The PDK used here is ASAP7 with modified .lib files: the timing, capacitance and power values were changed, while the .lef, .gds and wire RC files are unchanged. All results below are for the modified .lib, and differ from what the original PDK gives.

<file path="config.mk">
export PLATFORM = asap7
export DESIGN_NAME = load_store_unit
export DESIGN_NICKNAME = d
export VERILOG_FILES = /design/src/rtl/load_store_unit.sv
export SDC_FILE = /design/constraint.sdc
export NUM_CORES = 1
export LEC_CHECK = 0
export BUFFER_PORTS_ARGS = -buffer_cell BUFx2_ASAP7_75t_R
export CAP_MARGIN = 5
export CORE_ASPECT_RATIO = 2
export CORE_UTILIZATION = 53
export CORNER = TC
export DETAILED_ROUTE_END_ITERATION = 8
export GPL_ROUTABILITY_DRIVEN = 0
export PLACE_DENSITY = 0.94
export SLEW_MARGIN = 15
export SYNTH_ARGS = -nofsm -noshare
export SYNTH_HDL_FRONTEND = slang
export SYNTH_SLANG_ARGS = --single-unit
export TC_NLDM_LIB_FILES = /design/modified/asap7sc7p5t_AO_RVT_TT_nldm_211120.lib /design/modified/asap7sc7p5t_INVBUF_RVT_TT_nldm_220122.lib /design/modified/asap7sc7p5t_OA_RVT_TT_nldm_211120.lib /design/modified/asap7sc7p5t_SIMPLE_RVT_TT_nldm_211120.lib /design/modified/asap7sc7p5t_SEQ_RVT_TT_nldm_220123.lib
</file>
<file path="constraint.sdc">
# times in ps, capacitances in fF
create_clock -name clk -period 300 [get_ports clk]
set_input_delay 15 -clock clk [delete_from_list [all_inputs] [get_ports clk]]
set_output_delay 15 -clock clk [all_outputs]
set_load 2 [all_outputs]
</file>
<file path="src/rtl/load_store_unit.sv">
// load_store_unit: multi-cycle data-memory access engine. Latches one access on
// start, either faults immediately (misaligned / illegal funct3) or performs a
// single word-aligned req/ready transaction, and returns extended load data.
module load_store_unit #(
  parameter int ADDR_WIDTH = 32
) (
  input  logic                  clk,
  input  logic                  rst_n,
  input  logic                  start,
  input  logic                  isStore,
  input  logic [2:0]            funct3,
  input  logic [ADDR_WIDTH-1:0] addr,
  input  logic [31:0]           storeData,
  output logic [31:0]           loadData,
  output logic                  busy,
  output logic                  done,
  output logic                  fault,
  output logic                  memReq,
  output logic                  memWe,
  output logic [ADDR_WIDTH-1:0] memAddr,
  output logic [3:0]            memByteEn,
  output logic [31:0]           memWData,
  input  logic                  memReady,
  input  logic [31:0]           memRData
);

  typedef enum logic [1:0] {
    S_IDLE   = 2'd0,
    S_ACCESS = 2'd1,
    S_DONE   = 2'd2,
    S_FAULT  = 2'd3
  } state_t;

  state_t     state;
  logic       st_q;
  logic [2:0] f3_q;
  logic [1:0] off_q;

  // Unsupported funct3 for the direction, or a halfword/word that straddles its natural alignment.
  function automatic logic is_illegal(input logic st, input logic [2:0] f3, input logic [1:0] off);
    logic bad;
    if (st) bad = (f3 > 3'b010);
    else    bad = (f3 == 3'b011) || (f3 == 3'b110) || (f3 == 3'b111);
    if ((f3[1:0] == 2'b01) && off[0])         bad = 1'b1;
    if ((f3[1:0] == 2'b10) && (off != 2'b00)) bad = 1'b1;
    return bad;
  endfunction

  // Lane enables: size mask shifted to the byte offset within the word.
  function automatic logic [3:0] byte_enables(input logic [2:0] f3, input logic [1:0] off);
    logic [3:0] be;
    case (f3[1:0])
      2'b00:   be = 4'b0001 << off;
      2'b01:   be = 4'b0011 << off;
      default: be = 4'b1111;
    endcase
    return be;
  endfunction

  // Replicate the store operand across every lane it could land in.
  function automatic logic [31:0] replicate_store(input logic [2:0] f3, input logic [31:0] d);
    logic [31:0] w;
    case (f3[1:0])
      2'b00:   w = {4{d[7:0]}};
      2'b01:   w = {2{d[15:0]}};
      default: w = d;
    endcase
    return w;
  endfunction

  // Pick the addressed byte/halfword from the read word and extend it per funct3[2].
  function automatic logic [31:0] extract_load(input logic [2:0] f3, input logic [1:0] off,
                                               input logic [31:0] rdata);
    logic signed [7:0]  b;
    logic signed [15:0] h;
    logic [31:0]        r;
    b = $signed(rdata[{off, 3'b000} +: 8]);
    h = $signed(rdata[{off[1], 4'b0000} +: 16]);
    case (f3[1:0])
      2'b00: begin
        if (f3[2]) r = {24'd0, b};
        else       r = {{24{b[7]}}, b};
      end
      2'b01: begin
        if (f3[2]) r = {16'd0, h};
        else       r = {{16{h[15]}}, h};
      end
      default: r = rdata;
    endcase
    return r;
  endfunction

  // Access FSM with registered handshake, status and memory-port outputs.
  always_ff @(posedge clk or negedge rst_n) begin
    if (!rst_n) begin
      state     <= S_IDLE;
      st_q      <= 1'b0;
      f3_q      <= 3'd0;
      off_q     <= 2'd0;
      busy      <= 1'b0;
      done      <= 1'b0;
      fault     <= 1'b0;
      memReq    <= 1'b0;
      memWe     <= 1'b0;
      memAddr   <= '0;
      memByteEn <= 4'd0;
      memWData  <= 32'd0;
      loadData  <= 32'd0;
    end else begin
      done  <= 1'b0;
      fault <= 1'b0;
      case (state)
        S_IDLE: begin
          if (start) begin
            st_q  <= isStore;
            f3_q  <= funct3;
            off_q <= addr[1:0];
            busy  <= 1'b1;
            if (is_illegal(isStore, funct3, addr[1:0])) begin
              state <= S_FAULT;
              done  <= 1'b1;
              fault <= 1'b1;
            end else begin
              state     <= S_ACCESS;
              memReq    <= 1'b1;
              memWe     <= isStore;
              memAddr   <= {addr[ADDR_WIDTH-1:2], 2'b00};
              memByteEn <= byte_enables(funct3, addr[1:0]);
              memWData  <= replicate_store(funct3, storeData);
            end
          end
        end
        S_ACCESS: begin
          if (memReady) begin
            state  <= S_DONE;
            memReq <= 1'b0;
            memWe  <= 1'b0;
            done   <= 1'b1;
            if (!st_q) loadData <= extract_load(f3_q, off_q, memRData);
          end
        end
        S_DONE, S_FAULT: begin
          state <= S_IDLE;
          busy  <= 1'b0;
        end
        default: begin
          state  <= S_IDLE;
          busy   <= 1'b0;
          memReq <= 1'b0;
          memWe  <= 1'b0;
        end
      endcase
    end
  end

endmodule

</file>
<file path="asap7_excerpts/config.mk">
# From asap7/config.mk (excerpt)
# The design's config.mk overrides what is set with ?=.
export DONT_USE_CELLS          = *x1p*_ASAP7* *xp*_ASAP7*
export DONT_USE_CELLS          += SDF* ICG*
export IO_PLACER_H             ?= M4
export IO_PLACER_V             ?= M5
export PLACE_DENSITY ?= 0.60
export MIN_ROUTING_LAYER       ?= M2
export MIN_CLK_ROUTING_LAYER   ?= M4
export MAX_ROUTING_LAYER       ?= M7
</file>
<file path="asap7_excerpts/tech.lef">
# From asap7/lef/asap7_tech_1x_201209.lef (excerpt)
LAYER M1
  TYPE ROUTING ;
  DIRECTION VERTICAL ;
  PITCH 0.036 ;
  WIDTH 0.018 ;
END M1
LAYER M2
  TYPE ROUTING ;
  DIRECTION HORIZONTAL ;
  WIDTH 0.018 ;
  PITCH 0.045 0.036 ;
END M2
LAYER M3
  TYPE ROUTING ;
  DIRECTION VERTICAL ;
  PITCH 0.036 ;
  WIDTH 0.018 ;
END M3
LAYER M4
  TYPE ROUTING ;
  DIRECTION HORIZONTAL ;
  PITCH 0.048 ;
  WIDTH 0.024 ;
END M4
LAYER M5
  TYPE ROUTING ;
  DIRECTION VERTICAL ;
  PITCH 0.048 ;
  WIDTH 0.024 ;
END M5
LAYER M6
  TYPE ROUTING ;
  DIRECTION HORIZONTAL ;
  PITCH 0.064 ;
  WIDTH 0.032 ;
END M6
LAYER M7
  TYPE ROUTING ;
  DIRECTION VERTICAL ;
  PITCH 0.064 ;
  WIDTH 0.032 ;
  TYPE ROUTING ;
  DIRECTION VERTICAL ;
END M7
# From asap7/lef/asap7sc7p5t_28_R_1x_220121a.lef (excerpt)
SITE asap7sc7p5t
  CLASS CORE ;
  SIZE 0.054 BY 0.270 ;
END asap7sc7p5t
</file>
<file path="asap7_excerpts/setRC.tcl">
# From asap7/setRC.tcl (excerpt)
# Resistance in kohm and capacitance in fF, per um of wire. Final timing uses extracted values instead.
set_layer_rc -layer M2 -resistance 4.62311E-02 -capacitance 1.84542E-01
set_layer_rc -layer M3 -resistance 3.63251E-02 -capacitance 1.53955E-01
set_layer_rc -layer M4 -resistance 2.03083E-02 -capacitance 1.89434E-01
set_layer_rc -layer M5 -resistance 1.93005E-02 -capacitance 1.71593E-01
set_layer_rc -layer M6 -resistance 1.18619E-02 -capacitance 1.76146E-01
set_layer_rc -layer M7 -resistance 1.25311E-02 -capacitance 1.47030E-01
set_wire_rc -signal -resistance 3.23151E-02 -capacitance 1.73323E-01
set_wire_rc -clock -resistance 5.13971E-02 -capacitance 1.44549E-01
</file>
<file path="asap7_excerpts/modified/cells.lib">
/* Modified .lib (not the original ASAP7 values) */
/* Excerpt of the modified library that the flow read. It holds, for a selection of cell families,
   the type with the most instances after synthesis of the first run. It also covers part of the
   worst setup path after layout of the first run. Some of that path's arcs have their delay table,
   with only the index points near the path's slews and loads. Where several tables fit an arc's
   edges, the slowest sets its delay; tables that set no delay on this path are left out. The other
   tables are samples, cut to their first index points. All files have the units and conditions of
   the first. Everything else is left out. */
/* /design/modified/asap7sc7p5t_AO_RVT_TT_nldm_211120.lib (modified) */
library (asap7sc7p5t_AO_RVT_TT_nldm_211120) {
  delay_model : table_lookup;
  capacitive_load_unit (1,ff);
  leakage_power_unit : "1pW";
  time_unit : "1ps";
  voltage_unit : "1V";
  input_threshold_pct_fall : 50;
  input_threshold_pct_rise : 50;
  nom_voltage : 0.7;
  output_threshold_pct_fall : 50;
  output_threshold_pct_rise : 50;
  slew_lower_threshold_pct_fall : 10;
  slew_lower_threshold_pct_rise : 10;
  slew_upper_threshold_pct_fall : 90;
  slew_upper_threshold_pct_rise : 90;
  lu_table_template (delay_template_7x7_x1) {
    variable_1 : input_net_transition;
    variable_2 : total_output_net_capacitance;
  }
  power_lut_template (power_template_7x7_x1) {
    variable_1 : input_transition_time;
    variable_2 : total_output_net_capacitance;
  }
  cell (AO21x1_ASAP7_75t_R) {
    area : 0.08748;
    leakage_power () {
      value : 58.2398;
    }
    pin (Y) {
      direction : output;
      function : "(A1 * A2) + (B)";
      timing () {
        related_pin : "A1";
        timing_sense : positive_unate;
        timing_type : combinational;
        cell_rise (delay_template_7x7_x1) {
          index_1 ("5, 10");
          index_2 ("0.72, 1.44, 2.88");
          values ( \
            "15.3139, 18.3197, 23.7814", \
            "16.3315, 19.3358, 24.7925" \
          );
        }
      }
      internal_power () {
        related_pin : "B";
        when : "(!A1 * !A2)";
        rise_power (power_template_7x7_x1) {
          index_1 ("5, 10, 20");
          index_2 ("0.72, 1.44");
          values ( \
            "0.0879326, 0.0914596", \
            "0.0843134, 0.0876412", \
            "0.0807673, 0.0835719" \
          );
        }
      }
    }
    pin (A1) {
      direction : input;
      capacitance : 0.578266;
    }
    pin (A2) {
      direction : input;
      capacitance : 0.592821;
    }
    pin (B) {
      direction : input;
      capacitance : 0.593566;
    }
  }
}
/* /design/modified/asap7sc7p5t_INVBUF_RVT_TT_nldm_220122.lib (modified) */
library (asap7sc7p5t_INVBUF_RVT_TT_nldm_211120) {
  lu_table_template (delay_template_7x7_x1) {
    variable_1 : input_net_transition;
    variable_2 : total_output_net_capacitance;
  }
  power_lut_template (power_template_7x7_x1) {
    variable_1 : input_transition_time;
    variable_2 : total_output_net_capacitance;
  }
  cell (BUFx2_ASAP7_75t_R) {
    area : 0.0729;
    leakage_power () {
      value : 85.9484;
    }
    pin (Y) {
      direction : output;
      function : "A";
      timing () {
        related_pin : "A";
        timing_sense : positive_unate;
        timing_type : combinational;
        cell_rise (delay_template_7x7_x1) {
          index_1 ("10, 20, 40");
          index_2 ("1.44, 2.88, 5.76");
          values ( \
            "16.0975, 18.8898, 24.1238", \
            "18.8765, 21.6878, 26.8048", \
            "23.4847, 26.384, 31.5545" \
          );
        }
      }
    }
    pin (A) {
      direction : input;
      capacitance : 0.630449;
    }
  }
  cell (INVx1_ASAP7_75t_R) {
    area : 0.04374;
    leakage_power () {
      value : 28.1373;
    }
    pin (Y) {
      direction : output;
      function : "!A";
      timing () {
        related_pin : "A";
        timing_sense : negative_unate;
        timing_type : combinational;
        cell_rise (delay_template_7x7_x1) {
          index_1 ("40, 80");
          index_2 ("1.44, 2.88, 5.76");
          values ( \
            "23.5964, 32.1892, 45.5566", \
            "32.0606, 44.1644, 61.9243" \
          );
        }
      }
      internal_power () {
        related_pin : "A";
        rise_power (power_template_7x7_x1) {
          index_1 ("5, 10");
          index_2 ("0.72, 1.44");
          values ( \
            "0.0923978, 0.0948153", \
            "0.0883401, 0.0906209" \
          );
        }
      }
    }
    pin (A) {
      direction : input;
      capacitance : 0.657124;
    }
  }
}
/* /design/modified/asap7sc7p5t_OA_RVT_TT_nldm_211120.lib (modified) */
library (asap7sc7p5t_OA_RVT_TT_nldm_211120) {
  lu_table_template (delay_template_7x7_x1) {
    variable_1 : input_net_transition;
    variable_2 : total_output_net_capacitance;
  }
  cell (OA21x2_ASAP7_75t_R) {
    area : 0.10206;
    leakage_power () {
      value : 69.3506;
    }
    pin (Y) {
      direction : output;
      function : "(A1 * B) + (A2 * B)";
    }
    pin (A1) {
      direction : input;
      capacitance : 0.443747;
    }
    pin (A2) {
      direction : input;
      capacitance : 0.467913;
    }
    pin (B) {
      direction : input;
      capacitance : 0.458123;
    }
  }
  cell (OAI21x1_ASAP7_75t_R) {
    area : 0.11664;
    pin (Y) {
      direction : output;
      function : "(!A1 * !A2) + (!B)";
      timing () {
        related_pin : "B";
        timing_sense : negative_unate;
        timing_type : combinational;
        when : "(!A1 * A2)";
        cell_rise (delay_template_7x7_x1) {
          index_1 ("20, 40");
          index_2 ("0.72, 1.44");
          values ( \
            "12.9779, 15.8367", \
            "17.2637, 21.3365" \
          );
        }
      }
    }
    pin (A1) {
      direction : input;
      capacitance : 0.88992;
    }
    pin (A2) {
      direction : input;
      capacitance : 0.761998;
    }
    pin (B) {
      direction : input;
      capacitance : 1.00055;
    }
  }
}
/* /design/modified/asap7sc7p5t_SIMPLE_RVT_TT_nldm_211120.lib (modified) */
library (asap7sc7p5t_SIMPLE_RVT_TT_nldm_211120) {
  lu_table_template (delay_template_7x7_x1) {
    variable_1 : input_net_transition;
    variable_2 : total_output_net_capacitance;
  }
  cell (AND3x1_ASAP7_75t_R) {
    area : 0.08748;
    leakage_power () {
      value : 35.266;
    }
    pin (Y) {
      direction : output;
      function : "(A * B * C)";
    }
    pin (A) {
      direction : input;
      capacitance : 0.62514;
    }
    pin (B) {
      direction : input;
      capacitance : 0.586196;
    }
    pin (C) {
      direction : input;
      capacitance : 0.585427;
    }
  }
  cell (AND3x2_ASAP7_75t_R) {
    area : 0.10206;
    pin (Y) {
      direction : output;
      function : "(A * B * C)";
      timing () {
        related_pin : "B";
        timing_sense : positive_unate;
        timing_type : combinational;
        cell_fall (delay_template_7x7_x1) {
          index_1 ("20, 40, 80");
          index_2 ("2.88, 5.76, 11.52");
          values ( \
            "24.8362, 29.8606, 39.1344", \
            "30.9465, 36.0372, 45.458", \
            "39.3048, 44.5833, 54.0874" \
          );
        }
      }
    }
    pin (A) {
      direction : input;
      capacitance : 0.625885;
    }
    pin (B) {
      direction : input;
      capacitance : 0.583853;
    }
    pin (C) {
      direction : input;
      capacitance : 0.619161;
    }
  }
  cell (NAND2x1_ASAP7_75t_R) {
    area : 0.08748;
    leakage_power () {
      value : 55.6537;
    }
    pin (Y) {
      direction : output;
      function : "(!A) + (!B)";
      timing () {
        related_pin : "A";
        timing_sense : negative_unate;
        timing_type : combinational;
        cell_rise (delay_template_7x7_x1) {
          index_1 ("5, 10");
          index_2 ("0.72, 1.44");
          values ( \
            "10.896, 14.0084", \
            "12.6971, 15.9117" \
          );
        }
      }
    }
    pin (A) {
      direction : input;
      capacitance : 0.92087;
    }
    pin (B) {
      direction : input;
      capacitance : 0.921008;
    }
  }
  cell (NOR2x1_ASAP7_75t_R) {
    area : 0.08748;
    leakage_power () {
      value : 44.3139;
    }
    pin (Y) {
      direction : output;
      function : "(!A * !B)";
      timing () {
        related_pin : "B";
        timing_sense : negative_unate;
        timing_type : combinational;
        cell_fall (delay_template_7x7_x1) {
          index_1 ("20, 40, 80");
          index_2 ("0.72, 1.44, 2.88");
          values ( \
            "13.4344, 17.0592, 22.847", \
            "17.57, 22.5106, 30.1349", \
            "23.2167, 29.8546, 40.3701" \
          );
        }
      }
    }
    pin (A) {
      direction : input;
      capacitance : 1.09148;
    }
    pin (B) {
      direction : input;
      capacitance : 1.10873;
    }
  }
  cell (OR2x2_ASAP7_75t_R) {
    area : 0.08748;
    leakage_power () {
      value : 81.1004;
    }
    pin (Y) {
      direction : output;
      function : "(A) + (B)";
      timing () {
        related_pin : "A";
        timing_sense : positive_unate;
        timing_type : combinational;
        cell_rise (delay_template_7x7_x1) {
          index_1 ("5, 10, 20");
          index_2 ("1.44, 2.88, 5.76");
          values ( \
            "19.4377, 22.982, 29.3224", \
            "21.2911, 24.8522, 31.1954", \
            "24.8288, 28.3438, 34.6845" \
          );
        }
      }
    }
    pin (A) {
      direction : input;
      capacitance : 0.445911;
    }
    pin (B) {
      direction : input;
      capacitance : 0.458272;
    }
  }
  cell (TIEHIx1_ASAP7_75t_R) {
    area : 0.04374;
    leakage_power () {
      value : 0.561173;
    }
    pin (H) {
      direction : output;
      function : "1";
    }
  }
}
/* /design/modified/asap7sc7p5t_SEQ_RVT_TT_nldm_220123.lib (modified) */
library (asap7sc7p5t_SEQ_RVT_TT_nldm_220123) {
  lu_table_template (delay_template_7x7) {
    variable_1 : input_net_transition;
    variable_2 : total_output_net_capacitance;
  }
  power_lut_template (passive_power_template_7x1) {
    variable_1 : input_transition_time;
  }
  cell (DFFASRHQNx1_ASAP7_75t_R) {
    area : 0.37908;
    leakage_power () {
      value : 155.82;
    }
    pin (QN) {
      direction : output;
      function : "IQN";
      timing () {
        related_pin : "CLK";
        timing_sense : non_unate;
        timing_type : rising_edge;
        cell_fall (delay_template_7x7) {
          index_1 ("20, 40, 80");
          index_2 ("1.44, 2.88, 5.76");
          values ( \
            "62.5847, 71.5831, 84.8803", \
            "68.1931, 77.1942, 90.4953", \
            "76.3291, 85.3328, 98.6376" \
          );
        }
      }
    }
    pin (CLK) {
      direction : input;
      capacitance : 0.513818;
      internal_power () {
        when : "(!D * !RESETN * !SETN * !QN)";
        rise_power (passive_power_template_7x1) {
          index_1 ("5, 10, 20");
          values ( \
            "0.269684, 0.266749, 0.26182" \
          );
        }
      }
    }
    pin (D) {
      direction : input;
      capacitance : 0.623464;
    }
    pin (RESETN) {
      direction : input;
      capacitance : 0.821167;
    }
    pin (SETN) {
      direction : input;
      capacitance : 1.19819;
    }
    ff (IQN,IQNN) {
      clear : "!SETN";
      clocked_on : "CLK";
      next_state : "!D";
      preset : "!RESETN";
    }
  }
}
</file>
(results with the modified .lib)
The excerpt's cells in the synthesized netlist of the first run
- instances and area (cell type ; count ; total area (um2)):
    INVx1 ; 120 ; 5.249
    DFFASRHQNx1 ; 111 ; 42.078
    AO21x1 ; 69 ; 6.036
    AND3x1 ; 43 ; 3.762
    NAND2x1 ; 38 ; 3.324
    OA21x2 ; 30 ; 3.062
    BUFx2 ; 27 ; 1.968
    OR2x2 ; 10 ; 0.875
    OAI21x1 ; 5 ; 0.583
    NOR2x1 ; 3 ; 0.262
    AND3x2 ; 1 ; 0.102
    TIEHIx1 ; 1 ; 0.044
    other types (19) ; 154 ; 18.065
    total ; 612 ; 85.410

Slew, load and delay along the final worst setup path of the first run
Extracted parasitics: loads include the wires, and delays are computed at the effective capacitance, not at the whole load.
- path type: reg-to-reg
- launch clock arrival: 60.0 ps
- arcs (cell type ; pins ; edges ; input wire delay (ps) ; slew at the input (ps) ; fanout ; load capacitance (fF) ; arc delay (ps) ; output arrival (ps)):
    DFFASRHQNx1 ; CLK -> QN ; rise -> fall ; 0.0 ; 30.2 ; 5 ; 3.51 ; 77.3 ; 137.3
    AND3x2 ; B -> Y ; fall -> fall ; 0.2 ; 42.8 ; 12 ; 10.18 ; 43.0 ; 180.4
    INVx1 ; A -> Y ; fall -> rise ; 1.8 ; 40.6 ; 6 ; 5.14 ; 42.5 ; 224.8
    NOR2x1 ; B -> Y ; rise -> fall ; 0.6 ; 61.0 ; 3 ; 2.67 ; 34.1 ; 259.4
    OAI21x1 ; B -> Y ; fall -> rise ; 0.2 ; 37.4 ; 1 ; 0.93 ; 17.8 ; 277.5
    BUFx2 ; A -> Y ; rise -> rise ; 0.1 ; 23.5 ; 1 ; 0.72 ; 18.3 ; 295.8
    OA21x2 ; B -> Y ; rise -> rise ; 0.1 ; 6.7 ; 1 ; 0.81 ; 26.5 ; 322.5
- arrival: 322.5 ps
- required time: 343.5 ps
- slack: 21.0 ps

(results with the modified .lib)
==> run metrics, run 1 <==
die area 219 um2; crit path max-delay cell type DFFASRHQNx1; Initial Util 53.8%; critical path type reg -> reg; die width ~11 um; DRC 0; Num CTS Buffers 9; post_cts resized 0; number of diodes 0; first-pass GRT wire length 3820 um; H-tree levels 3; achievable frequency 3580 MHz; fill count 632; largest net degree at the start of global routing 66; pwr dens 18700 nW/um2; total track usage 13.5%; IO Pins 209; top cells by count, synth 120 x INVx1, 111 x DFFASRHQNx1, 69 x AO21x1, 44 x AOI21x1, 43 x AND3x1; post-synth top area cell DFFASRHQNx1; Clock Root Buffer BUFx4; Yosys top cell area share 49.3%; die span in y 20.0 um; max-slew violations 0; Worst EP required roughly 340 ps; # setup viols final 0; total of max-cap violations 0; Max stage delay on crit path 77 ps; grt total ovfl 0; synth top area cells DFFASRHQNx1 49%, AO21x1 7.1%, INVx1 6.1%; clk sink count 111; Via Count 7890; layout cell share with drive strength beyond 1 45.8%; cell with the most instances after synthesis INVx1; post-route ant nets 0; vias in the first global route 7437; Slew @ Worst Pin 211 ps; leakage between 40 and 50 nW; status finished, final reports clean; Slew HR between 30 and 40%; fraction of registers with async set/reset between 90% and 100%; CP startpoint kind flop; Min Clock Period, post-route 279 ps; layout net count 1176; synthesized flop and latch total 111; Worst VDD drop 0.00518 V; reg-to-reg slack, setup 21 ps; WL final 2420 um; Std-Cell Rows 66; Vias/cell around 6.5; Synthesis Warnings 1; dominant synthesized flop cell DFFASRHQNx1; Synth Instances just over 600; maximum fanout along the worst path 12; I/O Buffers 206; final hold violations 0; clock tree buffer depth 2; Worst-path clk slew 30 ps; Setup TNS 0 ps; Mapped Avg Cell Area 0.140 um2; Worst Setup End Kind flop; Yosys cell types 31; period utilization 93.0%; Core Box Area around 160 um2; 1st-iter DRT viols 216; Layout area overhead 42.3%; TritonCTS clock tree done; post-synthesis cell area 85.4 um2; register area share after synthesis between 40% and 50%; final core utilization 76.6%; critical-path cell list AND3x2 > INVx1 > NOR2x1 > OAI21x1 > BUFx2 > OA21x2; critical path arrival about 320 ps; wire length per cell roughly 2 um; first drt pass iteration count 4; Post-DP HPWL between 1500 and 2000 um; Setup Buffers After CTS 0; Worst Hold Class in -> reg; RSZ-0062 raised after global routing false; Setup Skew 4.86 ps; hold buffers post-CTS 157; Clk Latency, worst-skew pair 60 ps
-- state kept, by name, indices dropped and copies added (netlist names) --
name / count
busy: 1
done: 1
f3_q: 3
fault: 1
loadData: 32
memAddr: 30
memByteEn: 4
memReq: 1
memWData: 32
memWe: 1
off_q: 2
st_q: 1
state: 2
-- layer usage --
metal | global-route usage (%) | wire (um) | vias to the layer above
M1 | - | - | 2822
M2 | 29.2 | 716 | 4098
M3 | 27.9 | 1240 | 847
M4 | 4.13 | 354 | 123
M5 | 4.75 | 115 | 0
M6 | 0 | 0 | 0
M7 | 0 | 0 | -
-- kinds of logic after synthesis --
group	count (synthesis)	synth area share (%)
DFF	111	49.3
AOI/OAI and AO/OA	209	27.0
and+or+nand+nor	127	13.3
buffers and inverters	163	10.3
other	2	0.102
-- cell usage in the layout (no fill, tap or decap), types with 2 or more instances in the layout --
cell,Yosys,layout
OA211x2,24,24
BUFx3,10,13
AO21x2,3,3
OAI21x1,5,5
BUFx4,0,9
OA21x2,30,30
DFFASRHQNx1,111,111
AOI22x1,24,24
BUFx2,27,363
OR2x2,10,10
AO222x2,7,7
AND2x2,17,17
NAND2x2,2,2
INVx1,120,120
AO21x1,69,69
TIEHIx1,1,111
OR4x1,2,2
TIELOx1,1,2
OR3x1,9,9
NOR2x1,3,3
NAND2x1,38,38
BUFx6f,3,2
AND3x1,43,43
AOI21x1,44,44
-- final cells by class --
type	count	area [um2]	share of cell area (%)
tap	132	3.85	3.17
sequential	111	42.1	34.6
timing repair buffer	380	28.5	23.5
clock buffer	10	1.09	0.900
tie	113	4.94	4.07
clock inverter	6	1.33	1.09
inverter	121	5.31	4.37
multi-input combinational	336	34.4	28.3
-- report_power, final --
part           switching (mW)  internal [mW]
logic                   0.653          0.479
registers               0.132          0.754
clock network           0.175         0.0751
total                   0.960           1.31
-- path summary, 6_finish.rpt --
kind | from | to | depth (start not counted)
setup / recovery | state[1] | memByteEn[1] | 6
hold / removal | memRData[4] | loadData[4] | 3
setup reg to reg | state[1] | memByteEn[1] | 6
hold reg to reg | loadData[10] | loadData[10] | 1
max in group asynchronous | rst_n | loadData[29] | 5
min in group asynchronous | rst_n | loadData[14] | 5
-- critical path: cells and delay by family, from the launching register on --
family | cells | cell delay [ps]
buf+inv | 2 | 61
simple gates | 2 | 77
compound gates | 2 | 44
flops | 1 | 77
-- through the flow --
stage,power [mW],setup WS (ps),hold WS [ps],std cells,area (um2)
3_5_place_dp,1.96,38.6,31.3,1035,108
4_1_cts,2.24,24.8,0.217,1208,121
6_report,2.27,21.0,2.64,1209,122
5_1_grt,2.34,8.94,0.757,1209,122
2_1_floorplan,1.62,47.6,-5.95,723,90.3
3_3_place_gp,1.94,44.7,31.1,1035,108
Power figures use the tool's default switching activity.
==> run 2: changes to the inputs <==
Settings changed: REMOVE_ABC_BUFFERS set to 1.
(results with the modified .lib)
==> run metrics, run 2 (synthesis results as in run 1) <==
final total power 2.29 mW (was 2.27 mW); maximum fanout along the worst path 54 (was 12); max-slew violations 0 (unchanged); IO Pins 209 (unchanged); Setup Skew 5.72 ps (was 4.86 ps); biggest regs loadData x32, memWData x32, memAddr x30 (unchanged); status finished, final reports clean (unchanged); Max stage delay on crit path 82 ps (was 77 ps); Slew @ Worst Pin 147 ps (was 211 ps); first-pass GRT wire length 3960 um (was 3820 um); vias in the first global route 7696 (was 7437); TritonCTS clock tree done (unchanged); Initial Util 53.8% (unchanged); post-route ant nets 0 (unchanged); Worst-path clk slew 30 ps (about the same); wire length on M4 400 um (was 354 um); M3 WL post-DR 1290 um (was 1240 um); die area 219 um2 (unchanged); period utilization 95.5% (was 93.0%); most frequent cells in the layout 356 x BUFx2, 120 x INVx1, 111 x DFFASRHQNx1, 111 x TIEHIx1, 69 x AO21x1 (was 363 x BUFx2, 120 x INVx1, 111 x DFFASRHQNx1, 111 x TIEHIx1, 69 x AO21x1); # setup viols final 0 (unchanged); critical path arrival 329 ps (was 323 ps); Core Box Area 159 um2 (unchanged); 1st-iter DRT viols 167 (was 216); Std-Cell Rows 66 (unchanged); first drt pass iteration count 4 (unchanged); Slew HR 54.1% (was 33.9%); clock tree buffer depth 2 (unchanged); Clk Latency, worst-skew pair 62 ps (was 60 ps); Storage cell area 42.1 um2 (unchanged); H-tree levels 3 (unchanged); CP startpoint kind flop (unchanged); number of diodes 0 (unchanged); die span in y 20.0 um (unchanged); final hold violations 0 (unchanged); wire length per cell 2.11 um (was 2.00 um); Vias/cell 6.61 (was 6.53); fill count 661 (was 632); critical path type reg -> reg (unchanged); layout net count 1175 (was 1176); achievable frequency 3490 MHz (was 3580 MHz); largest net degree at the start of global routing 55 (was 66); Num CTS Buffers 9 (unchanged); WL final 2550 um (was 2420 um); Min Clock Period, post-route 286 ps (was 279 ps); Worst VDD drop 0.00598 V (was 0.00518 V); multi-input logic area 34.4 um2 (unchanged); Worst Hold Class in -> reg (unchanged); clk sink count 111 (unchanged); Setup TNS 0 ps (unchanged); Worst Setup End Kind flop (unchanged); I/O Buffers 206 (unchanged); Setup Buffers After CTS 0 (unchanged); hold buffers post-CTS 150 (was 157); Clock Root Buffer BUFx4 (unchanged); routed length on M2 715 um (was 716 um); leakage 45.5 nW (was 45.7 nW); Post-DP HPWL 1580 um (was 1530 um); RSZ-0062 raised after global routing false (unchanged); crit path max-delay cell type DFFASRHQNx1 (unchanged); layout cell share with drive strength beyond 1 45.7% (was 45.8%); Layout area overhead 41.5% (was 42.3%); total track usage 14.1% (was 13.5%); Via Count 7984 (was 7890); critical-path cell list AND3x2 > NAND2x1 > BUFx6f > AO21x1 > OA21x2 (was AND3x2 > INVx1 > NOR2x1 > OAI21x1 > BUFx2 > OA21x2); total of max-cap violations 0 (unchanged); commonest non-fill, non-tap cell in the layout BUFx2 (unchanged); post_cts resized 0 (unchanged); die width 11.0 um (unchanged); Worst EP required 343 ps (was 344 ps); pwr dens 18900 nW/um2 (was 18700 nW/um2); grt total ovfl 0 (unchanged); DRC 0 (unchanged)
run 2: layout make-up:
type / instances / share of cell area, %
multi-input combinational: 336 / 28.5
sequential: 111 / 34.8
timing repair buffer: 379 / 23.4
clock inverter: 6 / 0.700
clock buffer: 10 / 0.929
tie: 113 / 4.09
tap: 132 / 3.18
inverter: 121 / 4.39
run 2: report_power, final:
part           switching (mW)  internal [mW]  total, mW  leakage [nW]
Clock                   0.172         0.0757      0.247          1.30
Combinational           0.667          0.480       1.15          33.4
Sequential              0.137          0.754      0.892          10.8
Total                   0.976           1.31       2.29          45.5
run 2: worst paths after layout:
kind | slack (ps) | cells past startpoint | endpoint | startpoint
worst min-delay path | 2 | 5 | loadData[17] | memRData[17]
worst max-delay path | 14 | 5 | memWData[13] | state[1]
worst max register to register | 14 | 5 | memWData[13] | state[1]
max in group asynchronous | 231 | 5 | memWData[7] | rst_n
min in group asynchronous | 4 | 5 | memWData[19] | rst_n
worst min register to register | 55 | 1 | memWData[22] | memWData[22]
run 2: worst max-delay path: cells and delay by family (launching register included):
| family | cells | cell delay, ps |
|---|---|---|
| buffers and inverters | 1 | 31 |
| AOI/OAI and AO/OA | 2 | 56 |
| and+or+nand+nor | 2 | 68 |
| DFF | 1 | 82 |
run 2: metal layers:
metal,track usage (%),part of all wire (%)
M2,29.6,28
M3,29.2,51
M4,4.70,16
M5,5.64,5.6
M6,0,0
M7,0,0
run 2: stage by stage:
stage,instance area [um2],utilization (%),worst slack (ps),instances,hold WS (ps)
2_1_floorplan,86.8,-,-191,681,-5.95
3_3_place_gp,108,68.0,47.8,1041,28.6
3_5_place_dp,108,68.0,41.2,1041,29.8
4_1_cts,121,76.1,29.8,1207,0.0598
5_1_grt,121,76.1,11.4,1208,0.193
6_report,121,76.1,13.6,1208,1.51
